===== config.mk =====
export PLATFORM = ihp-sg13g2
export DESIGN_NAME = cook_timer
export DESIGN_NICKNAME = d
export VERILOG_FILES = /design/src/rtl/cook_pkg.sv /design/src/rtl/cook_bcd_split.sv /design/src/rtl/cook_timer.sv
export SDC_FILE = /design/constraint.sdc
export NUM_CORES = 1
export LEC_CHECK = 0
export ABC_AREA = 1
export BUFFER_PORTS_ARGS = -buffer_cell sg13g2_buf_4
export CAP_MARGIN = 10
export CORE_MARGIN = 22
export CORE_UTILIZATION = 40
export CTS_CLUSTER_DIAMETER = 120
export DETAILED_ROUTE_END_ITERATION = 10
export PLACE_DENSITY_LB_ADDON = 0.2
export SLEW_MARGIN = 20
export SYNTH_ARGS = -nofsm -noshare
export SYNTH_HDL_FRONTEND = slang
export SYNTH_SLANG_ARGS = --single-unit
export TNS_END_PERCENT = 1

===== constraint.sdc =====
create_clock -name clk -period 8 [get_ports clk]
set_input_delay 1.6 -clock clk [delete_from_list [all_inputs] [get_ports clk]]
set_output_delay 1.6 -clock clk [all_outputs]
set_load 0.005 [all_outputs]

===== src/rtl/cook_pkg.sv =====
// Shared constants and state type for the cooking countdown timer.
package cook_pkg;

    localparam int REM_W       = 13;
    localparam int MAX_SECONDS = 5999;
    localparam int SEC_STEP    = 10;
    localparam int MIN_STEP    = 60;

    typedef enum logic [1:0] {
        ST_IDLE    = 2'd0,
        ST_ARMED   = 2'd1,
        ST_RUNNING = 2'd2,
        ST_DONE    = 2'd3
    } cook_state_t;

    // Add-and-clamp for the remaining-seconds counter; sum carries one extra bit.
    function automatic logic [REM_W-1:0] sat_seconds(input logic [REM_W:0] sum);
        if (sum > (REM_W+1)'(MAX_SECONDS)) return REM_W'(MAX_SECONDS);
        return sum[REM_W-1:0];
    endfunction

endpackage


===== src/rtl/cook_bcd_split.sv =====
// Combinational split of a seconds count (0..5999) into mm:ss BCD digits.
module cook_bcd_split
    import cook_pkg::*;
(
    input  logic [REM_W-1:0] i_sec,
    output logic [3:0]       o_min_tens,
    output logic [3:0]       o_min_ones,
    output logic [3:0]       o_sec_tens,
    output logic [3:0]       o_sec_ones
);

    logic [REM_W-1:0] w_min;
    logic [REM_W-1:0] w_sec;

    // Divide by constants; input never exceeds 5999 so minutes stay within 0..99.
    always_comb begin
        w_min      = i_sec / REM_W'(60);
        w_sec      = i_sec % REM_W'(60);
        o_min_tens = 4'(w_min / REM_W'(10));
        o_min_ones = 4'(w_min % REM_W'(10));
        o_sec_tens = 4'(w_sec / REM_W'(10));
        o_sec_ones = 4'(w_sec % REM_W'(10));
    end

endmodule


===== src/rtl/cook_timer.sv =====
// Cooking countdown timer: 10 s / 60 s add buttons, clear, run enable,
// one-cycle finish pulse on expiry. Define COOK_TIMER_DISPLAY_EN to add
// registered mm:ss BCD display outputs.
module cook_timer
    import cook_pkg::*;
#(
    parameter int TICK_DIV = 1000
) (
    input  logic             clk,
    input  logic             nrst,
    input  logic             add_sec,
    input  logic             add_min,
    input  logic             clr,
    input  logic             run,
    output logic             finish,
    output logic [REM_W-1:0] remaining,
    output logic             armed
`ifdef COOK_TIMER_DISPLAY_EN
   ,output logic [3:0]       min_tens,
    output logic [3:0]       min_ones,
    output logic [3:0]       sec_tens,
    output logic [3:0]       sec_ones
`endif
);

    localparam int PW = (TICK_DIV > 2) ? $clog2(TICK_DIV) : 1;

    cook_state_t      r_state, w_state_nxt;
    logic [REM_W-1:0] r_rem, w_rem_nxt;
    logic [PW-1:0]    r_presc, w_presc_nxt;
    logic             r_armed;
    logic             w_count;
    logic             w_tick;
    logic [REM_W:0]   w_sum;

    // Next-state: clear wins, then tick/adds; a bare 1->0 tick passes through DONE.
    always_comb begin
        w_count     = (r_rem != '0) && run;
        w_tick      = w_count && (r_presc == PW'(TICK_DIV - 1));
        w_sum       = {1'b0, r_rem} - (REM_W+1)'(w_tick)
                    + (add_sec ? (REM_W+1)'(SEC_STEP) : '0)
                    + (add_min ? (REM_W+1)'(MIN_STEP) : '0);
        w_rem_nxt   = sat_seconds(w_sum);
        w_presc_nxt = r_presc;
        w_state_nxt = ST_IDLE;
        if (clr) begin
            w_rem_nxt   = '0;
            w_presc_nxt = '0;
        end else begin
            if (w_count)
                w_presc_nxt = w_tick ? '0 : r_presc + PW'(1);
            if (w_rem_nxt == '0) begin
                // Only a tick can bring a nonzero count to zero here.
                w_presc_nxt = '0;
                w_state_nxt = w_tick ? ST_DONE : ST_IDLE;
            end else begin
                w_state_nxt = run ? ST_RUNNING : ST_ARMED;
            end
        end
    end

    // State, counters and registered armed flag.
    always_ff @(posedge clk or negedge nrst) begin
        if (!nrst) begin
            r_state <= ST_IDLE;
            r_rem   <= '0;
            r_presc <= '0;
            r_armed <= 1'b0;
        end else begin
            r_state <= w_state_nxt;
            r_rem   <= w_rem_nxt;
            r_presc <= w_presc_nxt;
            r_armed <= (w_rem_nxt != '0);
        end
    end

    assign finish    = (r_state == ST_DONE);
    assign remaining = r_rem;
    assign armed     = r_armed;

`ifdef COOK_TIMER_DISPLAY_EN
    logic [3:0] w_mt, w_mo, w_st, w_so;
    logic [3:0] r_mt, r_mo, r_st, r_so;

    cook_bcd_split u_bcd (
        .i_sec      (r_rem),
        .o_min_tens (w_mt),
        .o_min_ones (w_mo),
        .o_sec_tens (w_st),
        .o_sec_ones (w_so)
    );

    // Display digits lag remaining by one cycle to keep the divider off the count path.
    always_ff @(posedge clk or negedge nrst) begin
        if (!nrst) begin
            r_mt <= '0;
            r_mo <= '0;
            r_st <= '0;
            r_so <= '0;
        end else begin
            r_mt <= w_mt;
            r_mo <= w_mo;
            r_st <= w_st;
            r_so <= w_so;
        end
    end

    assign min_tens = r_mt;
    assign min_ones = r_mo;
    assign sec_tens = r_st;
    assign sec_ones = r_so;
`endif

endmodule

Yosys cells after proc, flatten, opt, wreduce, memory -nomap -nowiden

Index checks and enable logic that the tools add are counted.

$lt $le $gt $ge: 1
Reduce and logical (&&, ||, !) cells: 6
Mux-type cells: 14
Equality and inequality tests: 2
Add/sub/neg operators: 4

Operator list:

| kind                                                                               | count |
|---|---|
| 10-bit two-way mux                                                                 | 4 |
| 13-bit two-way mux                                                                 | 3 |
| 13-bit nonzero test                                                                | 2 |
| 14-bit by 4-bit adder with 14-bit output                                           | 1 |
| 14-bit by 6-bit adder with 14-bit output                                           | 1 |
| 14-bit by 13-bit greater-than comparator with 1-bit output (second input constant) | 1 |
| 13-bit by 1-bit subtractor with 14-bit output                                      | 1 |
| 13-bit zero test                                                                   | 1 |
| 10-bit by 1-bit adder with 10-bit output (second input constant)                   | 1 |
| 10-bit == test (second input constant)                                             | 1 |
| 2-bit two-way mux                                                                  | 4 |
| 6-bit two-way mux                                                                  | 1 |
| 4-bit two-way mux                                                                  | 1 |
| 3-bit nonzero test                                                                 | 1 |
| 2-bit == test (second input constant)                                              | 1 |
| 1-bit logical AND                                                                  | 2 |
| 1-bit two-way mux                                                                  | 1 |

Bits in registers: 26
Output and inout port bits: 15

Depth between registers and ports, before layout

Gate-level depths: netlist of the first run.

Depth after elaboration: 12
Depth in mapped cells: 33

Least setup slack after synthesis of the first run

Ideal clock, no wire load.

Kind: input-to-reg
Start point: input port add_min
End point: register r_presc[5]
Cell stages on the path: 31
Arrival: 3.579 ns
Required time: 7.881 ns
Setup slack: 4.301 ns
Path through: buf_16 xnor2_1 nand2_2 nand3_1 nand2_1 nand2_2 nand2_2 nand3_1 nand2_2 nand2_2 nand2_2 nand2_2 nand2_2 nand3_1 nand2_2 nand2_2 nand2_2 nand3_1 nand2_2 nand2_2 nand2_2 nand2_1 nor2b_2 nor2_2 nand2_2 nand2_2 nand3_1 buf_4 buf_8 nand4_1 nand2_1

Cells in the longest elaborated chain, start to end: 8
Elaborated cells on any way between the ends: 9

Ends and longest elaborated chain:

| item                                                       | line             | RTL |
|---|---|---|
| start, declared                                            | cook_timer.sv:12 | `input logic add_min,` |
| 6-bit two-way mux (*)                                      | cook_timer.sv:42 | `+ (add_min ? (REM_W+1)'(MIN_STEP) : '0);` |
| 14-bit by 6-bit adder with 14-bit output (*)               | cook_timer.sv:42 |  |
| 14-bit by 13-bit greater-than comparator with 1-bit output | cook_pkg.sv:18   | `if (sum > (REM_W+1)'(MAX_SECONDS)) return REM_W'(MAX_SECONDS);` |
| 1-bit two-way mux                                          | cook_pkg.sv:18   |  |
| 13-bit two-way mux (*)                                     | cook_pkg.sv:19   | `return sum[REM_W-1:0];` |
| 13-bit zero test (*)                                       | cook_timer.sv:52 | `if (w_rem_nxt == '0) begin` |
| 10-bit two-way mux                                         | cook_timer.sv:52 |  |
| 10-bit two-way mux                                         | cook_timer.sv:46 | `if (clr) begin` |
| end signal, assigned                                       | cook_timer.sv:72 | `r_presc <= w_presc_nxt;` |
| end, declared                                              | cook_timer.sv:30 | `logic [PW-1:0] r_presc, w_presc_nxt;` |

Mark *: on every way between the ends. The rest lies on a longest branch, timed or not.
A chain may end at the register's enable or synchronous reset.

Worst setup path in the final report of the first run

Start point: input port add_min
End point: register r_presc[1]

Same word-level chain as after synthesis.

==> results of run 1 <==
[per-layer routing]
layer | global-route usage | vias up | share of wire
Metal1 | - | 929 | -
Metal2 | 0.1119 | 708 | 0.56
Metal3 | 0.06960 | 12 | 0.43
Metal4 | 0 | 0 | 0.0092
Metal5 | 0 | - | 0
[metrics by stage]
| step | total power [mW] | setup slack, ns | util | std cells | hold WS [ns] |
|---|---|---|---|---|---|
| 2_1_floorplan | 0.5344 | 4.301 | - | 265 | 0.2790 |
| 3_3_place_gp | 0.6367 | 3.789 | 0.4447 | 287 | 0.2957 |
| 3_5_place_dp | 0.6341 | 3.712 | 0.4447 | 287 | 0.3012 |
| 5_1_grt | 0.7426 | 3.605 | 0.4545 | 294 | 0.3272 |
| 4_1_cts | 0.6885 | 3.911 | 0.4545 | 294 | 0.3139 |
| 6_report | 0.6832 | 3.941 | 0.4545 | 294 | 0.3142 |
[logic make-up (layout without fill, tap and decap cells)]
family,count (synthesis),after routing,synth area share
compound gates,24,24,0.06265
xor+xnor,30,30,0.1223
buf+inv,39,68,0.08457
flops,26,26,0.3576
simple gates,146,146,0.3729
[final timing paths]
path | start | to | slack (ns) | depth (start not counted)
worst max register to register | remaining[8]$_DFF_PN0_ | r_presc[1]$_DFFE_PN0P_ | 5.04 | 28
max in group asynchronous | nrst | remaining[7]$_DFF_PN0_ | 5.89 | 3
min in group asynchronous | nrst | r_presc[9]$_DFFE_PN0P_ | 1.59 | 1
worst max-delay path | add_min | r_presc[1]$_DFFE_PN0P_ | 3.94 | 28
worst min register to register | r_presc[1]$_DFFE_PN0P_ | r_presc[1]$_DFFE_PN0P_ | 0.31 | 2
worst min-delay path | r_presc[1]$_DFFE_PN0P_ | r_presc[1]$_DFFE_PN0P_ | 0.31 | 2
[Yosys cell counts, types with 2 or more instances]
cell / count
buf_4: 2
nor2_2: 3
xnor2_1: 18
inv_1: 29
nand2_2: 20
nor3_1: 5
nand4_1: 16
nor2_1: 28
dfrbpq_1: 26
o21ai_1: 4
nand3_1: 15
nor2b_1: 9
nand3b_1: 2
nor3_2: 3
inv_2: 4
nand2_1: 35
nor2b_2: 3
nand2b_1: 4
a21oi_1: 18
xor2_1: 12
[state kept, by name (all words and copies together) (netlist names)]
signal,flops
r_presc,10
armed,1
r_state,2
remaining,13
[area by class of cell]
type	count	area, µm²	share of cell area
multi-input combinational	200	1987	0.5122
sequential	26	1274	0.3283
clock inverter	2	10.89	0.002806
timing repair buffer	28	348.4	0.08980
inverter	33	186.9	0.04818
clock buffer	5	72.58	0.01871
[power breakdown]
part	switching, mW	internal (mW)	total (mW)
sequential	0.0237	0.223	0.247
clock	0.0288	0.0239	0.0529
combinational	0.224	0.159	0.384
[critical path, stage by stage]
cell      delay (ns)
buf_4           0.08
xnor2_1         0.11
nand2_2         0.05
nand3_1         0.13
nand2_1         0.08
nand2_2         0.05
nand2_2         0.04
nand3_1         0.14
nand2_2         0.07
nand2_2         0.05
nand2_2         0.05
nand2_2         0.05
nand2_2         0.06
nand3_1         0.13
nand2b_2        0.06
xor2_1          0.14
nand2_1         0.09
nor3_2          0.14
nand2_1         0.09
nor2b_2         0.06
nor2_2          0.04
nand2_2         0.05
nand2_2         0.12
nand3_1         0.08
buf_1           0.16
buf_1           0.19
nand2_2         0.11
nor3_1          0.10
==> flow_metrics.env, run 1 <==
export IMPL_die_area_um2=19140
export IMPL_ir_drop_v=0.002332
export IMPL_worstSkewPairLatency_ns=0.20
export IMPL_rows=24
export IMPL_dr_first_iter_drc_count=74
export IMPL_via_per_inst=5.609
export IMPL_fin_area_um2=3879
export IMPL_setup_viol=0
export IMPL_dpl_hpwl_mm=4.753
export IMPL_syn_instance_count=265
export IMPL_cts_hold_buf=0
export IMPL_h_tree_depth=2
export IMPL_wl_mm=5.855
export IMPL_cts_buffers=5
export IMPL_slew_headroom=0.9022
export IMPL_rsz0062_at_grt="no"
export IMPL_finalMaxSlewViolations=0
export IMPL_nWellTaps=0
export IMPL_gp_congestion=0.4803
export IMPL_crit_type="in2reg"
export IMPL_metal2_length_mm=3.260
export IMPL_cts_resized=0
export IMPL_outcome="completed"
export IMPL_period_share=0.5074
export IMPL_numPortBuffers=20
export IMPL_core_um2=8535
export IMPL_cts_setup_buffers=0
export IMPL_syn2layout_area_growth_pct=8.915
export IMPL_grt_pass1_vias=1730
export IMPL_synth_distinct_cells=29
export IMPL_clkTransAtPathRegs_ns=0.05
export IMPL_gr_usage_all_layers=0.04411
export IMPL_fmax_mhz=246.3
export IMPL_synth_seq_cells=26
export IMPL_clock_sinks=26
export IMPL_arrival_ns=4.13
export IMPL_fillCellCount=545
export IMPL_synthTopCellsByArea="dfrbpq_1, xnor2_1, nand2_1"
export IMPL_wl_per_cell_um=19.91
export IMPL_hold_viol_final=0
export IMPL_cap_violations=0
export IMPL_crit_fanout=8
export IMPL_synth_area_leader_cell="dfrbpq_1"
export IMPL_initial_core_util=0.4173
export IMPL_wl_metal4_um=54
export IMPL_gr_total_overflow=0
export IMPL_power_per_cell_area_nw_per_um2=176.1
export IMPL_root_buffer="buf_4"
export IMPL_antenna_found_initial=0
export IMPL_fin_skew_ns=0.008183
export IMPL_dr_pass1_iters=4
export IMPL_ys_seq_area_frac=0.3576
export IMPL_tns_ns=0
export IMPL_synthesis_nets=271
export IMPL_avgSynthCellArea_um2=13.44
export IMPL_yosysTopAreaCellShare=0.3576
export IMPL_yosysWarningCount=1
export IMPL_power_leakage_nw=303.9
export IMPL_fp_dieH_um=138.4
export IMPL_final_common_cell="nand2_1"
export IMPL_ant_nets=0
export IMPL_cts_buffer_depth=2
export IMPL_worstMarginPinSlew_ns=0.2451
export IMPL_die_w_um=138.4
export IMPL_grt_pass1_wl_mm=9.900
export IMPL_wl_metal3_mm=2.541
export IMPL_worstHoldPathType="reg2reg"
export IMPL_period_minus_slack_ns=4.059
export IMPL_place_area_um2=3796
export IMPL_ys_flop_type="dfrbpq_1"
export IMPL_cp_start_kind="primary input"
export IMPL_final_cell_mix="nand2_1, inv_1, nor2_1, dfrbpq_1, buf_4"
export IMPL_end_kind="flip-flop"
export IMPL_n_antenna_cell=0
export IMPL_drc=0
export IMPL_vias=1649
export IMPL_drv_fanout=0
export IMPL_ios=21
export IMPL_grt_max_degree=9
export IMPL_layout_drive_gt1_share=0.2007
export IMPL_cts_tree="built"
export IMPL_crit_required_ns=8.07
export IMPL_fin_nets=300
export IMPL_post_synth_instance_area_um2=3562
(Power assumes the default switching activity.)
==> inputs of run 2 (changes only) <==
- clock period: 8 -> 3.3 ns (I/O delays scaled with it)
==> run 2 against run 1 <==
Final cell count stayed put. Routed wire length is 1.4% higher. Clock-buffer cell count stayed put. Global-route usage is 0.078 points higher. Setup slack worse by 3.7 ns. Critical endpoint unchanged. Largest power group unchanged.
==> flow_metrics.env, run 2 (synthesized netlist as in run 1, its figures left out) <==
export IMPL_outcome="completed"
export IMPL_grt_max_degree=9
export IMPL_timing_critical_path_max_delay_family="simple AND/OR/NAND/NOR gates"
export IMPL_power_per_cell_area_nw_per_um2=427.5
export IMPL_rr_worst_depth=28
export IMPL_gr_usage_all_layers=0.04490
export IMPL_cts_setup_buffers=0
export IMPL_regArea_um2=1274
export IMPL_crit_buf_inv=2
export IMPL_grt_pass1_wl_mm=10.15
export IMPL_rsz0062_at_grt="no"
export IMPL_pre_cts_ws_ns=0.03864
export IMPL_core_um2=8535
export IMPL_ios=21
export IMPL_worstHoldPathType="reg2reg"
export IMPL_initial_core_util=0.4173
export IMPL_holdWs_ns=0.3104
export IMPL_period_share=0.9193
export IMPL_finalMaxSlewViolations=0
export IMPL_fillCellCount=564
export IMPL_cpMaxStageDelayCell="nand3_1"
export IMPL_cts_buffer_depth=2
export IMPL_hp_start="r_presc[1]$_DFFE_PN0P_"
export IMPL_cts_resized=0
export IMPL_crit_required_ns=3.36
export IMPL_rows=24
export IMPL_setup_viol=0
export IMPL_final_cell_mix="nand2_1, inv_1, nor2_1, dfrbpq_1, buf_4"
export IMPL_cp_start_kind="primary input"
export IMPL_tns_ns=0
export IMPL_die_w_um=138.4
export IMPL_wl_mm=5.935
export IMPL_wl_per_cell_um=20.19
export IMPL_crit_type="in2reg"
export IMPL_cap_violations=0
export IMPL_crit_fanout=8
export IMPL_drv_fanout=0
export IMPL_worstHoldPathCells=2
export IMPL_largest_reg_flops=13
export IMPL_fin_skew_ns=0.005789
export IMPL_r2r_start="remaining[8]$_DFF_PN0_"
export IMPL_multiInputGateArea_um2=1987
export IMPL_cts_buffers=5
export IMPL_reg2reg_setup_slack_ns=0.43
export IMPL_fp_dieH_um=138.4
export IMPL_arrival_ns=3.09
export IMPL_cts_tree="built"
export IMPL_final_common_cell="nand2_1"
export IMPL_r2r_end="r_presc[1]$_DFFE_PN0P_"
export IMPL_end_kind="flip-flop"
export IMPL_fin_nets=300
export IMPL_h_tree_depth=2
export IMPL_slew_headroom=0.9100
export IMPL_fmax_mhz=329.6
export IMPL_hold_end="r_presc[1]$_DFFE_PN0P_"
export IMPL_dpl_hpwl_mm=4.848
export IMPL_grt_pass1_vias=1778
export IMPL_syn2layout_area_growth_pct=8.966
export IMPL_period_minus_slack_ns=3.034
export IMPL_worstMarginPinSlew_ns=0.2258
export IMPL_dr_first_iter_drc_count=61
export IMPL_cp_slowest_stage_delay_ns=0.16
export IMPL_drc=0
export IMPL_hold_viol_final=0
export IMPL_fin_ws_ns=0.2664
export IMPL_clkTransAtPathRegs_ns=0.05
export IMPL_nWellTaps=0
export IMPL_power_leakage_nw=301.5
export IMPL_gp_congestion=0.4755
export IMPL_via_per_inst=5.741
export IMPL_root_buffer="buf_4"
export IMPL_dr_pass1_iters=4
export IMPL_numPortBuffers=20
export IMPL_clock_sinks=26
export IMPL_cts_hold_buf=0
export IMPL_n_antenna_cell=0
export IMPL_vias=1688
export IMPL_final_core_util=0.4547
export IMPL_ir_drop_v=0.005206
export IMPL_layout_drive_gt1_share=0.2041
export IMPL_antenna_found_initial=0
export IMPL_gr_total_overflow=0
export IMPL_ant_nets=0
export IMPL_worstSkewPairLatency_ns=0.20
export IMPL_die_area_um2=19140
export IMPL_cpMostUsedCell="nand2_2"
## run 2: cell count changes in the layout (fill, tap and decap cells not counted)
cell   change
buf_2      +1
buf_1      -1
## run 2: worst max path at each step
stage	start	end	depth (start not counted)
after floorplan	add_min	r_presc[5]$_DFFE_PN0P_	31
after global routing	add_min	r_presc[1]$_DFFE_PN0P_	28
after detailed placement	add_min	r_presc[1]$_DFFE_PN0P_	30
after CTS	add_min	r_presc[1]$_DFFE_PN0P_	28
after global placement	add_min	r_presc[1]$_DFFE_PN0P_	28
final	add_min	r_presc[1]$_DFFE_PN0P_	28
## run 2: area by class of cell
class / count / area share
clock inverter: 2 / 0.002805
sequential: 26 / 0.3282
clock buffer: 5 / 0.01870
timing repair buffer: 28 / 0.09023
multi-input combinational: 200 / 0.5119
inverter: 33 / 0.04815
## run 2: tightest hold or removal path, cell delays in order, from the launching register on
cell,delay (ns)
dfrbpq_1,0.19
a21oi_1,0.05
nor3_1,0.04
## run 2: stage by stage
stage                     cell area [µm²]  std cells  power, mW
after floorplan                      3562        265      1.295
after global placement               3796        287      1.548
after detailed placement             3796        287      1.535
after CTS                            3879        294      1.671
after global routing                 3881        294      1.805
final                                3881        294      1.659
## run 2: where the power goes
part | switching [mW] | internal [mW]
Clock | 0.0673 | 0.0579
Sequential | 0.0569 | 0.541
Combinational | 0.550 | 0.386
## run 2: per-layer routing
| layer | GRT usage | routed length (µm) |
|---|---|---|
| Metal5 | 0 | 0 |
| Metal4 | 0 | 129 |
| Metal3 | 0.07052 | 2592 |
| Metal2 | 0.1144 | 3213 |
==> inputs of run 3 (changes only) <==
==> constraint.sdc (replaced) <==
create_clock -name clk -period 3.3 [get_ports clk]
set_input_delay 0.495 -clock clk [delete_from_list [all_inputs] [get_ports clk]]
set_output_delay 0.495 -clock clk [all_outputs]
set_load 0.005 [all_outputs]
==> run 3 against run 2 <==
Routed wire length fell by 2.8%. Critical endpoint unchanged. Clock power barely moved. Die area did not move. Utilization barely moved. Total power fell by 0.69%. Cell area barely moved. Final cell count did not move. Setup slack improved by 0.16 ns. First-iteration DRC count rose by 1.6%. Sequential power barely moved. Maximum frequency rose by 5.7%.
==> flow_metrics.env, run 3 (synthesized netlist as in run 1, its figures left out) <==
export IMPL_clock_sinks=26
export IMPL_fin_skew_ns=0.006167
export IMPL_crit_type="in2reg"
export IMPL_finalMaxSlewViolations=0
export IMPL_slew_headroom=0.9075
export IMPL_pre_cts_ws_ns=0.1992
export IMPL_wl_mm=5.771
export IMPL_nWellTaps=0
export IMPL_initial_core_util=0.4173
export IMPL_worstHoldPathCells=2
export IMPL_n_antenna_cell=0
export IMPL_cpMostUsedCell="nand2_2"
export IMPL_die_area_um2=19140
export IMPL_cp_slowest_stage_delay_ns=0.19
export IMPL_fin_nets=300
export IMPL_ir_drop_v=0.005013
export IMPL_cp_start_kind="primary input"
export IMPL_vias=1665
export IMPL_cp_depth=26
export IMPL_grt_pass1_vias=1775
export IMPL_grt_max_degree=9
export IMPL_cts_tree="built"
export IMPL_fillCellCount=541
export IMPL_power_leakage_nw=305.0
export IMPL_period_share=0.8698
export IMPL_dpl_hpwl_mm=4.800
export IMPL_layout_drive_gt1_share=0.2007
export IMPL_rr_worst_depth=26
export IMPL_fmax_mhz=348.4
export IMPL_root_buffer="buf_4"
export IMPL_crit_required_ns=3.36
export IMPL_fp_dieH_um=138.4
export IMPL_core_um2=8535
export IMPL_antenna_found_initial=0
export IMPL_syn2layout_area_growth_pct=8.915
export IMPL_dr_first_iter_drc_count=62
export IMPL_cts_resized=0
export IMPL_cts_hold_buf=0
export IMPL_drc=0
export IMPL_crit_fanout=8
export IMPL_rows=24
export IMPL_hold_viol_final=0
export IMPL_multiInputGateArea_um2=1987
export IMPL_cpMaxStageDelayCell="buf_1"
export IMPL_end_kind="flip-flop"
export IMPL_wl_per_cell_um=19.63
export IMPL_regArea_um2=1274
export IMPL_grt_pass1_wl_mm=9.914
export IMPL_die_w_um=138.4
export IMPL_fin_ws_ns=0.4297
export IMPL_final_common_cell="nand2_1"
export IMPL_cts_buffer_depth=2
export IMPL_cts_setup_buffers=0
export IMPL_gr_usage_all_layers=0.04354
export IMPL_power_per_cell_area_nw_per_um2=424.8
export IMPL_ios=21
export IMPL_rsz0062_at_grt="no"
export IMPL_outcome="completed"
export IMPL_cap_violations=0
export IMPL_tns_ns=0
export IMPL_worstMarginPinSlew_ns=0.2319
export IMPL_dr_pass1_iters=4
export IMPL_crit_buf_inv=2
export IMPL_via_per_inst=5.663
export IMPL_drv_fanout=0
export IMPL_numPortBuffers=20
export IMPL_arrival_ns=2.93
export IMPL_gp_congestion=0.4755
export IMPL_gr_total_overflow=0
export IMPL_cts_buffers=5
export IMPL_period_minus_slack_ns=2.870
export IMPL_worstSkewPairLatency_ns=0.19
export IMPL_final_cell_mix="nand2_1, inv_1, nor2_1, dfrbpq_1, buf_4"
export IMPL_largest_reg_flops=13
export IMPL_setup_viol=0
export IMPL_clkTransAtPathRegs_ns=0.05
export IMPL_h_tree_depth=2
export IMPL_worstHoldPathType="reg2reg"
export IMPL_ant_nets=0
export IMPL_timing_critical_path_max_delay_family="simple AND/OR/NAND/NOR gates"
run 3: per-stage QoR:
| step | total power, mW | util | hold WS [ns] | instances | cell area (µm²) |
|---|---|---|---|---|---|
| floorplan | 1.295 | - | 0.2790 | 265 | 3562 |
| global placement | 1.548 | 0.4447 | 0.2925 | 287 | 3796 |
| detailed placement | 1.533 | 0.4447 | 0.3030 | 287 | 3796 |
| CTS | 1.665 | 0.4545 | 0.3171 | 294 | 3879 |
| global route | 1.786 | 0.4545 | 0.3456 | 294 | 3879 |
| finish | 1.648 | 0.4545 | 0.3162 | 294 | 3879 |
run 3: per-layer routing:
metal | vias up | global-route usage | routed length (µm)
Metal3 | 8 | 0.06832 | 2452
Metal5 | - | 0 | 0
Metal4 | 0 | 0 | 56
Metal2 | 729 | 0.1110 | 3262
Metal1 | 928 | - | -
run 3: path summary, 6_finish.rpt:
kind	start	end	slack [ns]
max	add_min	r_presc[1]$_DFFE_PN0P_	0.43
min	r_presc[6]$_DFFE_PN0P_	r_presc[6]$_DFFE_PN0P_	0.32
max reg2reg	remaining[8]$_DFF_PN0_	r_presc[1]$_DFFE_PN0P_	0.43
min reg2reg	r_presc[6]$_DFFE_PN0P_	r_presc[6]$_DFFE_PN0P_	0.32
max in group asynchronous	nrst	remaining[10]$_DFF_PN0_	2.32
min in group asynchronous	nrst	r_presc[3]$_DFFE_PN0P_	0.49
run 3: layout make-up:
cell class | count | area share
clock buffer | 5 | 0.01871
timing repair buffer | 28 | 0.08980
clock inverter | 2 | 0.002806
multi-input combinational | 200 | 0.5122
inverter | 33 | 0.04818
sequential | 26 | 0.3283
run 3: power by group:
part	internal (mW)	total, mW	switching [mW]
clock	0.0578	0.123	0.0649
combinational	0.386	0.928	0.541
sequential	0.541	0.597	0.0564
total	0.985	1.65	0.663
run 3: worst register-to-register path: stages (launching register included):
cell and delay [ns]:
dfrbpq_1 0.23, nor2_2 0.09, nand2b_1 0.07, nor2_1 0.10, nand2_1 0.06, nand2_1 0.13, nor3_2 0.08, nor2b_2 0.08
nand3_1 0.14, nand2_2 0.07, nand2_2 0.05, nand2_2 0.05, nand2_2 0.05, nand2_2 0.05, nand3_1 0.13, nand2b_2 0.07
nand2_1 0.06, nand2_1 0.05, xor2_1 0.14, nor3_2 0.13, nand4_1 0.15, nand2_2 0.08, nand2_2 0.12, nand3_1 0.13
buf_1 0.19, nand2_2 0.13, nor3_1 0.11
